**src/rtl/rdmx_encoder.sv**
```systemverilog
// rdmx_encoder -- transmit-side RDMX framer.
//
// Accepts a command (PCI target address plus payload length) and emits one
// packet on a 512-bit AXI-Stream. The first beat is a 64-byte header
// (Ethernet 14 B, IPv4 20 B, UDP 8 B, RDMX 22 B). The remaining beats are
// ceil(bytes/64) payload beats passed straight through from the payload
// stream, and the last of those beats carries a trimmed tkeep.
//
// Optional feature, selected by the macro RDMX_IP_CSUM_EN:
//   defined   -> BUILD is a 3-cycle pipeline that computes the IPv4 header
//                checksum (sum, fold twice, invert).
//   undefined -> ip_checksum is 16'h0000 and BUILD takes a single cycle.
//
// Ports:
//   clk, resetn           clock, asynchronous active-low reset
//   cmd_addr/cmd_bytes    command: target address and payload length
//   cmd_valid/cmd_ready   command handshake (ready only while idle)
//   pay_tdata/tvalid/tready  payload stream in (byte 0 in bits [7:0])
//   out_tdata/tkeep/tlast/tvalid/tready  TX stream toward the MAC
//   cmd_error             one-cycle pulse when a command exceeds MAX_PAYLOAD
//   pkt_count             packets fully transmitted (wraps at 2^32)
module rdmx_encoder #(
    parameter logic [47:0] DST_MAC     = 48'hFFFF_FFFF_FFFF,
    parameter logic [47:0] SRC_MAC     = 48'h0200_0000_0001,
    parameter logic [31:0] SRC_IP      = 32'h0A00_0001,
    parameter logic [31:0] DST_IP      = 32'h0A00_0002,
    parameter logic [15:0] SRC_PORT    = 16'd32002,
    parameter logic [15:0] DST_PORT    = 16'd32002,
    parameter logic [15:0] RDMX_MAGIC  = 16'h0122,
    parameter logic [15:0] MAX_PAYLOAD = 16'd16320
) (
    input  logic         clk,
    input  logic         resetn,
    input  logic [63:0]  cmd_addr,
    input  logic [15:0]  cmd_bytes,
    input  logic         cmd_valid,
    output logic         cmd_ready,
    input  logic [511:0] pay_tdata,
    input  logic         pay_tvalid,
    output logic         pay_tready,
    output logic [511:0] out_tdata,
    output logic [63:0]  out_tkeep,
    output logic         out_tlast,
    output logic         out_tvalid,
    input  logic         out_tready,
    output logic         cmd_error,
    output logic [31:0]  pkt_count
);

    typedef enum logic [1:0] {
        ST_IDLE    = 2'd0,
        ST_BUILD   = 2'd1,
        ST_HDR     = 2'd2,
        ST_PAYLOAD = 2'd3
    } state_t;

    state_t         state_r;
    logic [63:0]    addr_r;
    logic [15:0]    bytes_r;
    logic [7:0]     cnt_r;          // payload beats still to send
    logic [63:0]    keep_last_r;    // tkeep for the final payload beat
    logic [511:0]   hdr_data_r;
    logic [63:0]    hdr_keep_r;
    logic           hdr_valid_r;
    logic           hdr_last_r;
    logic           cmd_ready_r;
    logic           cmd_error_r;
    logic [31:0]    pkt_count_r;

    logic [15:0]    ip_len_s;
    logic [15:0]    udp_len_s;
    logic [5:0]     rem_s;
    logic [7:0]     cycles_s;
    logic [63:0]    keep_last_s;
    logic [15:0]    hdr_csum_s;
    logic           build_done_s;
    logic           final_beat_s;
    logic           out_hs_s;

    // Reverse byte order so big-endian header byte 0 lands in bits [7:0].
    function automatic logic [511:0] byte_swap(input logic [511:0] be);
        logic [511:0] le;
        le = 512'd0;
        for (int i = 0; i < 64; i++) begin
            le[8*i +: 8] = be[511-8*i -: 8];
        end
        return le;
    endfunction

    // Header in wire order (big-endian), then swapped for the little-endian bus.
    function automatic logic [511:0] build_header(input logic [63:0] addr,
                                                  input logic [15:0] ip_len,
                                                  input logic [15:0] udp_len,
                                                  input logic [15:0] csum);
        return byte_swap({DST_MAC, SRC_MAC, 16'h0800,
                          16'h4500, ip_len, 16'h0000, 16'h4000, 16'h4011, csum,
                          SRC_IP, DST_IP,
                          SRC_PORT, DST_PORT, udp_len, 16'h0000,
                          RDMX_MAGIC, addr, 96'h0});
    endfunction

`ifdef RDMX_IP_CSUM_EN
    logic [1:0]  build_stage_r;
    logic [19:0] csum_sum_r;
    logic [15:0] csum_fold_r;

    // Sum of the ten IPv4 header words with the checksum word taken as zero.
    function automatic logic [19:0] ip_sum20(input logic [15:0] ip_len);
        return 20'h04500 + {4'd0, ip_len} + 20'h00000 + 20'h04000 + 20'h04011 +
               {4'd0, SRC_IP[31:16]} + {4'd0, SRC_IP[15:0]} +
               {4'd0, DST_IP[31:16]} + {4'd0, DST_IP[15:0]};
    endfunction

    // Two end-around carry folds; the second can never carry out again.
    function automatic logic [15:0] ip_fold(input logic [19:0] s);
        logic [16:0] f1;
        f1 = {1'b0, s[15:0]} + {13'd0, s[19:16]};
        return f1[15:0] + {15'd0, f1[16]};
    endfunction

    // Checksum pipeline: stage 0 sums, stage 1 folds, stage 2 hands off to the header load.
    always_ff @(posedge clk or negedge resetn) begin
        if (!resetn) begin
            build_stage_r <= 2'd0;
            csum_sum_r    <= 20'd0;
            csum_fold_r   <= 16'd0;
        end else if (state_r == ST_BUILD) begin
            case (build_stage_r)
                2'd0: begin
                    csum_sum_r    <= ip_sum20(ip_len_s);
                    build_stage_r <= 2'd1;
                end
                2'd1: begin
                    csum_fold_r   <= ip_fold(csum_sum_r);
                    build_stage_r <= 2'd2;
                end
                default: begin
                    build_stage_r <= 2'd0;
                end
            endcase
        end else begin
            build_stage_r <= 2'd0;
        end
    end

    assign build_done_s = (build_stage_r == 2'd2);
    assign hdr_csum_s   = ~csum_fold_r;
`else
    assign build_done_s = 1'b1;
    assign hdr_csum_s   = 16'h0000;
`endif

    // Length fields, beat count and last-beat byte mask derived from the latched length.
    always_comb begin
        ip_len_s  = bytes_r + 16'd50;
        udp_len_s = bytes_r + 16'd30;
        rem_s     = bytes_r[5:0];
        // bytes_r never exceeds 16320, so bits [13:6] hold the whole-beat count.
        cycles_s  = bytes_r[13:6] + {7'd0, |rem_s};
        if (rem_s == 6'd0) begin
            keep_last_s = {64{1'b1}};
        end else begin
            keep_last_s = (64'd1 << rem_s) - 64'd1;
        end
    end

    assign final_beat_s = (cnt_r == 8'd1);

    // Output mux: header registers outside PAYLOAD, direct pass-through inside it.
    always_comb begin
        if (state_r == ST_PAYLOAD) begin
            out_tdata  = pay_tdata;
            out_tvalid = pay_tvalid;
            pay_tready = out_tready;
            out_tlast  = final_beat_s;
            out_tkeep  = final_beat_s ? keep_last_r : {64{1'b1}};
        end else begin
            out_tdata  = hdr_data_r;
            out_tvalid = hdr_valid_r;
            pay_tready = 1'b0;
            out_tlast  = hdr_last_r;
            out_tkeep  = hdr_keep_r;
        end
    end

    assign out_hs_s  = out_tvalid && out_tready;
    assign cmd_ready = cmd_ready_r;
    assign cmd_error = cmd_error_r;
    assign pkt_count = pkt_count_r;

    // Main control FSM: command intake, header load, header beat, payload beat counting.
    always_ff @(posedge clk or negedge resetn) begin
        if (!resetn) begin
            state_r     <= ST_IDLE;
            addr_r      <= 64'd0;
            bytes_r     <= 16'd0;
            cnt_r       <= 8'd0;
            keep_last_r <= 64'd0;
            hdr_data_r  <= 512'd0;
            hdr_keep_r  <= 64'd0;
            hdr_valid_r <= 1'b0;
            hdr_last_r  <= 1'b0;
            cmd_ready_r <= 1'b0;
            cmd_error_r <= 1'b0;
            pkt_count_r <= 32'd0;
        end else begin
            cmd_error_r <= 1'b0;
            case (state_r)
                ST_IDLE: begin
                    cmd_ready_r <= 1'b1;
                    if (cmd_valid && cmd_ready_r) begin
                        if (cmd_bytes > MAX_PAYLOAD) begin
                            cmd_error_r <= 1'b1;
                        end else begin
                            addr_r      <= cmd_addr;
                            bytes_r     <= cmd_bytes;
                            cmd_ready_r <= 1'b0;
                            state_r     <= ST_BUILD;
                        end
                    end
                end
                ST_BUILD: begin
                    if (build_done_s) begin
                        hdr_data_r  <= build_header(addr_r, ip_len_s, udp_len_s, hdr_csum_s);
                        hdr_keep_r  <= {64{1'b1}};
                        hdr_valid_r <= 1'b1;
                        hdr_last_r  <= (cycles_s == 8'd0);
                        cnt_r       <= cycles_s;
                        keep_last_r <= keep_last_s;
                        state_r     <= ST_HDR;
                    end
                end
                ST_HDR: begin
                    if (out_tready) begin
                        // Clear the header registers so idle outputs read as zero.
                        hdr_data_r  <= 512'd0;
                        hdr_keep_r  <= 64'd0;
                        hdr_valid_r <= 1'b0;
                        hdr_last_r  <= 1'b0;
                        if (cnt_r == 8'd0) begin
                            pkt_count_r <= pkt_count_r + 32'd1;
                            cmd_ready_r <= 1'b1;
                            state_r     <= ST_IDLE;
                        end else begin
                            state_r     <= ST_PAYLOAD;
                        end
                    end
                end
                ST_PAYLOAD: begin
                    if (out_hs_s) begin
                        cnt_r <= cnt_r - 8'd1;
                        if (final_beat_s) begin
                            pkt_count_r <= pkt_count_r + 32'd1;
                            cmd_ready_r <= 1'b1;
                            state_r     <= ST_IDLE;
                        end
                    end
                end
                default: begin
                    state_r <= ST_IDLE;
                end
            endcase
        end
    end

endmodule
```
**config.mk**
```make
export PLATFORM = ihp-sg13g2
export DESIGN_NAME = rdmx_encoder
export DESIGN_NICKNAME = d
export VERILOG_FILES = /design/src/rtl/rdmx_encoder.sv
export SDC_FILE = /design/constraint.sdc
export NUM_CORES = 1
export LEC_CHECK = 0
export ABC_AREA = 1
export BUFFER_PORTS_ARGS = -buffer_cell sg13g2_buf_4
export CORE_AREA = 22 22 388 391
export CTS_BUF_LIST = sg13g2_buf_4 sg13g2_buf_8
export DETAILED_ROUTE_END_ITERATION = 10
export DIE_AREA = 0 0 410 413
export PLACE_DENSITY_LB_ADDON = 0.08
export SLEW_MARGIN = 10
export SYNTH_ARGS = -nofsm -noshare
export SYNTH_HDL_FRONTEND = slang
export SYNTH_SLANG_ARGS = --single-unit
```
**constraint.sdc**
```tcl
create_clock -name clk -period 1.4 [get_ports clk]
set_input_delay 0.21 -clock clk [delete_from_list [all_inputs] [get_ports clk]]
set_output_delay 0.21 -clock clk [all_outputs]
set_load 0.01 [all_outputs]
```
**ihp-sg13g2_excerpts/config.mk**
```make
# Excerpt of ihp-sg13g2/config.mk
# A value set with ?= is a default, which the design's own settings replace.
export DONT_USE_CELLS += \
sg13g2_lgcp_1 \
sg13g2_sighold \
sg13g2_slgcp_1 \
sg13g2_dfrbp_2
export MIN_ROUTING_LAYER    ?= Metal2
export MAX_ROUTING_LAYER    ?= Metal5
```
**ihp-sg13g2_excerpts/tech.lef**
```lef
# Excerpt of ihp-sg13g2/lef/sg13g2_tech.lef
LAYER Metal2
  TYPE ROUTING ;
  DIRECTION VERTICAL ;
  PITCH 0.48 ;
  WIDTH 0.20 ;
END Metal2
LAYER Metal3
  TYPE ROUTING ;
  DIRECTION HORIZONTAL ;
  PITCH 0.42 ;
  WIDTH 0.20 ;
END Metal3
LAYER Metal4
  TYPE ROUTING ;
  DIRECTION VERTICAL ;
  PITCH 0.48 ;
  WIDTH 0.20 ;
END Metal4
LAYER Metal5
  TYPE ROUTING ;
  DIRECTION HORIZONTAL ;
  PITCH 0.42 ;
  WIDTH 0.20 ;
END Metal5
# Excerpt of ihp-sg13g2/lef/sg13g2_stdcell.lef
SITE CoreSite
  CLASS CORE ;
  SIZE 0.48 BY 3.78 ;
END CoreSite
```
**ihp-sg13g2_excerpts/setRC.tcl**
```tcl
# Excerpt of ihp-sg13g2/setRC.tcl
# kohm/um and pF/um, for estimates until the routed wires are extracted.
set_layer_rc -layer Metal2 -resistance 2.53519E-03 -capacitance 1.69121E-04
set_layer_rc -layer Metal3 -resistance 1.54329E-03 -capacitance 1.82832E-04
set_layer_rc -layer Metal4 -resistance 6.31424E-04 -capacitance 1.66454E-04
set_layer_rc -layer Metal5 -resistance 6.84051E-04 -capacitance 8.57431E-05
set_wire_rc -signal -resistance 2.07259E-03 -capacitance 1.73072E-04
set_wire_rc -clock -resistance 2.48603E-03 -capacitance 1.44812E-04
```
**ihp-sg13g2_excerpts/cells.lib**
```liberty
/* Parts of the Liberty data used for synthesis and timing (excerpt, values as in the source).
   Cells: for some kinds of gate, the type with the most total area after synthesis. It also covers
   part of the worst setup path after synthesis. Delay tables are given for some arcs of that path.
   Where several tables fit an arc's edges, the slowest sets its delay; tables that set no delay on
   this path are left out. Other cells, attributes and tables are omitted. */
/* ihp-sg13g2/lib/sg13g2_stdcell_typ_1p20V_25C.lib */
library (sg13g2_stdcell_typ_1p20V_25C) {
  delay_model : table_lookup;
  capacitive_load_unit (1,pf);
  leakage_power_unit : "1pW";
  time_unit : "1ns";
  voltage_unit : "1V";
  input_threshold_pct_fall : 50;
  input_threshold_pct_rise : 50;
  nom_temperature : 25;
  nom_voltage : 1.2;
  output_threshold_pct_fall : 50;
  output_threshold_pct_rise : 50;
  slew_lower_threshold_pct_fall : 20;
  slew_lower_threshold_pct_rise : 20;
  slew_upper_threshold_pct_fall : 80;
  slew_upper_threshold_pct_rise : 80;
  operating_conditions (sg13g2_stdcell_typ_1p20V_25C) {
    process : 1;
    temperature : 25;
    voltage : 1.2;
  }
  lu_table_template (TIMING_DELAY_7x7ds1) {
    variable_1 : input_net_transition;
    variable_2 : total_output_net_capacitance;
  }
  cell (sg13g2_dfrbpq_1) {
    area : 48.9888;
    cell_leakage_power : 510.516;
    pin (Q) {
      direction : "output";
      function : "IQ";
    }
    pin (CLK) {
      direction : "input";
      capacitance : 0.00276968;
      rise_capacitance : 0.00296935;
      fall_capacitance : 0.00253673;
    }
    pin (D) {
      direction : "input";
      capacitance : 0.00141962;
      rise_capacitance : 0.00140953;
      fall_capacitance : 0.00142972;
    }
    pin (RESET_B) {
      direction : "input";
      capacitance : 0.00508666;
      rise_capacitance : 0.00509659;
      fall_capacitance : 0.00507838;
    }
    ff (IQ,IQN) {
      clear : "RESET_B'";
      clocked_on : "CLK";
      next_state : "D";
    }
  }
  cell (sg13g2_inv_1) {
    area : 5.4432;
    cell_leakage_power : 63.0032;
    pin (Y) {
      direction : "output";
      function : "!(A)";
    }
    pin (A) {
      direction : "input";
      capacitance : 0.00286745;
      rise_capacitance : 0.0029192;
      fall_capacitance : 0.00281571;
    }
  }
  cell (sg13g2_nor2b_1) {
    area : 9.072;
    cell_leakage_power : 130.258;
    pin (Y) {
      direction : "output";
      function : "!(A+!B_N)";
    }
    pin (A) {
      direction : "input";
      capacitance : 0.00292348;
      rise_capacitance : 0.00299738;
      fall_capacitance : 0.00284958;
    }
    pin (B_N) {
      direction : "input";
      capacitance : 0.00226593;
      rise_capacitance : 0.00229613;
      fall_capacitance : 0.00223574;
    }
  }
  cell (sg13g2_o21ai_1) {
    area : 9.072;
    cell_leakage_power : 126.64;
    pin (Y) {
      direction : "output";
      function : "!((A1+A2)*B1)";
      timing () {
        related_pin : "B1";
        timing_sense : negative_unate;
        timing_type : combinational;
        when : "(!A1 * A2)";
        cell_rise (TIMING_DELAY_7x7ds1) {
          index_1 ("0.0186, 0.0966, 0.174, 0.3294, 0.6408, 1.263, 2.5074");
          index_2 ("0.001, 0.0234, 0.039, 0.0648, 0.108, 0.18, 0.3");
          values ( \
            "0.0262113, 0.103863, 0.156151, 0.242507, 0.386914, 0.627693, 1.0289", \
            "0.049992, 0.147256, 0.200681, 0.287231, 0.43188, 0.672791, 1.0747", \
            "0.0625123, 0.18345, 0.241251, 0.329751, 0.474512, 0.715363, 1.11694", \
            "0.0802571, 0.241576, 0.311932, 0.411152, 0.56194, 0.803997, 1.20556", \
            "0.103777, 0.328262, 0.421662, 0.547293, 0.722422, 0.979961, 1.38616", \
            "0.13537, 0.446501, 0.576663, 0.744918, 0.972709, 1.28196, 1.72688", \
            "0.176977, 0.604649, 0.788552, 1.02673, 1.33513, 1.7471, 2.29607" \
          );
        }
      }
    }
    pin (A1) {
      direction : "input";
      capacitance : 0.00337155;
      rise_capacitance : 0.00346418;
      fall_capacitance : 0.00327892;
    }
    pin (A2) {
      direction : "input";
      capacitance : 0.0033406;
      rise_capacitance : 0.00352754;
      fall_capacitance : 0.00315366;
    }
    pin (B1) {
      direction : "input";
      capacitance : 0.00320963;
      rise_capacitance : 0.00329962;
      fall_capacitance : 0.00311964;
    }
  }
  cell (sg13g2_xor2_1) {
    area : 14.5152;
    pin (X) {
      direction : "output";
      function : "(A^B)";
      timing () {
        related_pin : "B";
        timing_sense : positive_unate;
        timing_type : combinational;
        when : "!A";
        cell_rise (TIMING_DELAY_7x7ds1) {
          index_1 ("0.0186, 0.0966, 0.174, 0.3294, 0.6408, 1.263, 2.5074");
          index_2 ("0.001, 0.0234, 0.039, 0.0648, 0.108, 0.18, 0.3");
          values ( \
            "0.0748588, 0.203347, 0.292217, 0.440351, 0.688996, 1.10486, 1.79748", \
            "0.106176, 0.236836, 0.326459, 0.474968, 0.723575, 1.1395, 1.83238", \
            "0.127468, 0.258204, 0.347816, 0.496313, 0.745252, 1.16054, 1.85355", \
            "0.158904, 0.289961, 0.379787, 0.528071, 0.776976, 1.1926, 1.8856", \
            "0.203132, 0.33678, 0.426962, 0.574869, 0.823816, 1.23898, 1.93141", \
            "0.26273, 0.40308, 0.493507, 0.641577, 0.890709, 1.30495, 1.99694", \
            "0.338786, 0.497061, 0.586137, 0.734581, 0.983348, 1.39776, 2.08997" \
          );
        }
      }
    }
    pin (A) {
      direction : "input";
      capacitance : 0.00574527;
      rise_capacitance : 0.00581365;
      fall_capacitance : 0.00567688;
    }
    pin (B) {
      direction : "input";
      capacitance : 0.00513561;
      rise_capacitance : 0.00521677;
      fall_capacitance : 0.00505445;
    }
  }
}
```
# ---- Cells and area after synthesis, for the excerpt's cell types
# lib_cell n total_area_um2
set synth_cell_usage {}
lappend synth_cell_usage {dfrbpq_1 284 13912.8}
lappend synth_cell_usage {nor2b_1 349 3166.1}
lappend synth_cell_usage {o21ai_1 330 2993.8}
lappend synth_cell_usage {inv_1 320 1741.8}
lappend synth_cell_usage {xor2_1 10 145.2}
lappend synth_cell_usage {{other types (32)} 937 8969.7}
lappend synth_cell_usage {total 2230 30929.4}

# ---- Worst setup path after synthesis, arc by arc
# No wires, ideal clock.
dict set report synth_launch {
  path_type {flip-flop to flip-flop}
  launch_clock_arrival_ns 0.0000
}
# lib_cell pins edge_in_out in_slew_ns load_cap_pF arc_delay_ns t_out_ns
set synth_arcs {}
lappend synth_arcs {dfrbpq_1 CLK->Q rise->fall 0.0000 0.0168 0.1839 0.1839}
lappend synth_arcs {buf_16 A->X fall->fall 0.0597 0.0237 0.0867 0.2706}
lappend synth_arcs {nand2_2 A->Y fall->rise 0.0218 0.0173 0.0452 0.3158}
lappend synth_arcs {buf_16 A->X rise->rise 0.0494 0.0605 0.0827 0.3985}
lappend synth_arcs {inv_16 A->Y rise->fall 0.0302 0.0314 0.0262 0.4247}
lappend synth_arcs {o21ai_1 B1->Y fall->rise 0.0157 0.0058 0.0417 0.4665}
lappend synth_arcs {inv_2 A->Y rise->fall 0.0940 0.0056 0.0420 0.5084}
lappend synth_arcs {a21oi_1 B1->Y fall->rise 0.0279 0.0060 0.0773 0.5857}
lappend synth_arcs {nand2_2 B->Y rise->fall 0.0780 0.0192 0.0954 0.6811}
lappend synth_arcs {inv_4 A->Y fall->rise 0.0844 0.0058 0.0336 0.7147}
lappend synth_arcs {nand3_1 A->Y rise->fall 0.0258 0.0036 0.0619 0.7766}
lappend synth_arcs {buf_4 A->X fall->fall 0.0555 0.0139 0.0892 0.8657}
lappend synth_arcs {nor4_2 D->Y fall->rise 0.0270 0.0167 0.1601 1.0258}
lappend synth_arcs {nand2_2 A->Y rise->fall 0.2042 0.0106 0.0956 1.1214}
lappend synth_arcs {nor2b_2 A->Y fall->rise 0.0729 0.0138 0.0860 1.2074}
lappend synth_arcs {nand2_2 A->Y rise->fall 0.0825 0.0105 0.0693 1.2768}
lappend synth_arcs {nor2_2 B->Y fall->rise 0.0540 0.0052 0.0544 1.3311}
lappend synth_arcs {xor2_1 B->X rise->rise 0.0554 0.0014 0.0920 1.4231}
dict set report synth_path_end {
  arrival_time_ns 1.4231
  t_required_ns 1.2759
  path_slack_ns -0.1472
}

==> results.sh <==
export IMPL_status="complete, but fails checks"
export IMPL_violations="negative setup slack"
export IMPL_tightest_slew_ps=315
export IMPL_synth_top_area_cell="dfrbpq_1"
export IMPL_yosysSeqAreaShare_pct=45.0
export IMPL_clkTransAtPathRegs_ps=40
export IMPL_fmax_mhz=571
export IMPL_clk_path_buf_depth=3
export IMPL_grt_pass1_wl_mm=247
export IMPL_num_vias=22455
export IMPL_clk_latency_ps=320
export IMPL_synth_seq_cells=284
export IMPL_area_delta_synth_final_pct=115
export IMPL_hold_violations=0
export IMPL_synth_most_common_cell="nor2b_1"
export IMPL_fp_dieH_microns=413
export IMPL_start_kind="register"
export IMPL_p_leak_nw=5060
export IMPL_ant_nets=0
export IMPL_root_buffer="buf_8"
export IMPL_route_metal4_wl_mm=15.3
export IMPL_coreArea_sq_um=134000
export IMPL_finalSetupViolCount=630
export IMPL_grt_overflow=0
export IMPL_ys_flop_type="dfrbpq_1"
export IMPL_ir_drop_mv=30.2
export IMPL_antenna_found_initial=2
export IMPL_dp_hpwl_mm=174
export IMPL_maxCapViolations=0
export IMPL_metal3_length_mm=85.7
export IMPL_die_w_microns=410
export IMPL_max_slew_margin_pct=87.4
export IMPL_syn_avg_cell_area_sq_um=13.9
export IMPL_tap_cells=0
export IMPL_critPathKind="register to output port"
export IMPL_skew_ps=14.6
export IMPL_drtIter0Drc=1357
export IMPL_endpoint_kind="output port"
export IMPL_cts_tree="done"
export IMPL_vias_per_cell=5.51
export IMPL_worstPathMaxFanout=6
export IMPL_ios=1210
export IMPL_critical_path_required_ps=1190
export IMPL_die_area_sq_um=169000
export IMPL_yosysWarnings=1
export IMPL_yosysUniqueCellTypes=37
export IMPL_drt_metal2_wl_mm=92.3
export IMPL_min_period_ps=1750
export IMPL_drv_fanout=0
export IMPL_synth_fp_nets=2827
export IMPL_wirelength_mm=197
export IMPL_num_rows=97
export IMPL_timing_final_crit_share_pct=125
export IMPL_grt_max_degree=9
export IMPL_hp_class="primary input to register"
export IMPL_routabilityCongestion=0.774
export IMPL_synthCells=2230
export IMPL_cts_buffers=45
export IMPL_synth_top_area_share_pct=45.0
export IMPL_final_core_util_pct=49.5
export IMPL_routedWlPerCell_microns=48.5
export IMPL_cp_arrival_ps=1540
export IMPL_powerDensity_nw_per_um2=1020
export IMPL_ys_top_cells_by_count="349 x nor2b_1, 330 x o21ai_1, 320 x inv_1"
export IMPL_drt_pass1_iter_count=5
export IMPL_layout_drive_gt1_share_pct=55.1
export IMPL_worst_slack_ps=-351
export IMPL_h_tree_depth=3
export IMPL_grt_pass1_vias=23171
export IMPL_syn_area_sq_um=30900
export IMPL_total_power_mw=67.8
export IMPL_clock_sinks=284
export IMPL_fin_nets=4665
export IMPL_report_final_slew_viol_count=0
export IMPL_grt_usage_pct=14.2
export IMPL_port_buffer_count=1209
export IMPL_rsz0062_at_grt="true"
export IMPL_drcViolationCount=0
export IMPL_start_util_pct=23.1
export IMPL_n_antenna_cell=0
export IMPL_synth_area_leaders="dfrbpq_1 45%, nor2b_1 10%, o21ai_1 9.7%, inv_1 5.6%, nand2_1 4.5%"
## final timing paths
path	to	slack (ps)	startpoint	cells past startpoint
worst max-delay path	out_tdata[14]	-350	state_r[0]	11
worst min-delay path	addr_r[58]	90	cmd_addr[58]	2
worst max register to register	pkt_count[11]	-270	cnt_r[5]	13
worst min register to register	pkt_count[31]	280	pkt_count[31]	1
max in group asynchronous	hdr_data_r[392]	660	resetn	4
min in group asynchronous	keep_last_r[54]	290	resetn	2
## power by group
part	switching, mW	internal, mW
Sequential	0.807	15.0
Combinational	19.9	27.3
Clock	2.18	2.59
## registers in the layout (all words and copies together), names as in the netlist
register and count:
hdr_data_r 94, addr_r 64, keep_last_r 64, pkt_count 32, bytes_r 16, cnt_r 8
state_r 2, cmd_error 1, cmd_ready 1, hdr_keep_r 1, hdr_last_r 1
## worst max-delay path, stage by stage (launching register included)
cell	delay [ps]
dfrbpq_2	190
nand2_2	60
buf_8	90
buf_8	80
buf_16	70
buf_16	80
buf_16	80
buf_16	80
buf_16	80
buf_16	80
o21ai_1	170
buf_4	160
## cell usage in the layout (no fill, tap or decap), types with 2 or more instances in the layout
cell type	n
nor4_2	4
nor3_2	8
inv_1	306
buf_4	965
buf_8	395
nand2_1	163
dfrbpq_1	271
nand2_2	43
nand4_1	16
dfrbpq_2	13
inv_4	7
xor2_1	10
nor2b_2	309
mux2_1	67
nor2_2	118
nor3_1	11
nor2_1	56
buf_16	172
and3_1	2
nor2b_1	43
dlygate4sd3_1	2
a21oi_1	40
buf_2	79
o21ai_1	330
inv_2	29
and2_1	2
a21oi_2	100
buf_1	390
nand3_1	51
nand2b_2	2
nand3b_1	2
xnor2_1	28
a22oi_1	19
a21o_1	10
nand2b_1	6
## final cells by class
class                      instances  area [sq um]
sequential                       284         13900
inverter                         341          1990
clock inverter                     3          18.1
clock buffer                      49          1160
fill                            7696         67800
multi-input combinational       1442         15700
timing repair buffer            1954         33600
## routing by layer
layer	track usage (%)	vias to the layer above	share of wire [%]
Metal5	1.10	-	2.1
Metal4	3.80	100	7.8
Metal3	22.3	716	43
Metal2	30.6	10684	47
Metal1	-	10955	-
## repair_timing
item                                    4_1_cts  5_1_grt
gates resized for setup                     761      769
endpoints found under the setup margin      680      812
hold buffers                                  0        2
gates cloned                                  0        0
pin swaps                                    19       94
endpoints found under the hold margin         0        2
setup buffers                                63      127
## cells by family (layout without fill, tap and decap cells)
family                 Yosys count  count (layout)  share of synthesized area, %
AND/OR/NAND/NOR                837             837                          23.1
buffers and inverters          504            2347                          11.2
AO/OA/AOI/OAI                  500             500                          15.0
flip-flops                     284             284                          45.0
multiplexers                    67              67                          3.93
XOR/XNOR                        38              38                          1.78
## through the flow
| stage | setup WS (ps) | area (sq um) | std cells | setup TNS [ps] | hold slack (ps) |
|---|---|---|---|---|---|
| final | -351 | 66300 | 4073 | -96540 | 85.5 |
| after global routing | -489 | 66300 | 4073 | -196990 | 3.06 |
| after CTS | -397 | 59900 | 3982 | -107790 | 23.8 |
| after detailed placement | -277 | 52300 | 3870 | -69640 | 274 |
| after global placement | -264 | 52200 | 3867 | -61330 | 275 |
| after floorplan | -112 | 30900 | 2230 | -460 | 267 |
Note: power is estimated with default switching activity, not from simulation.
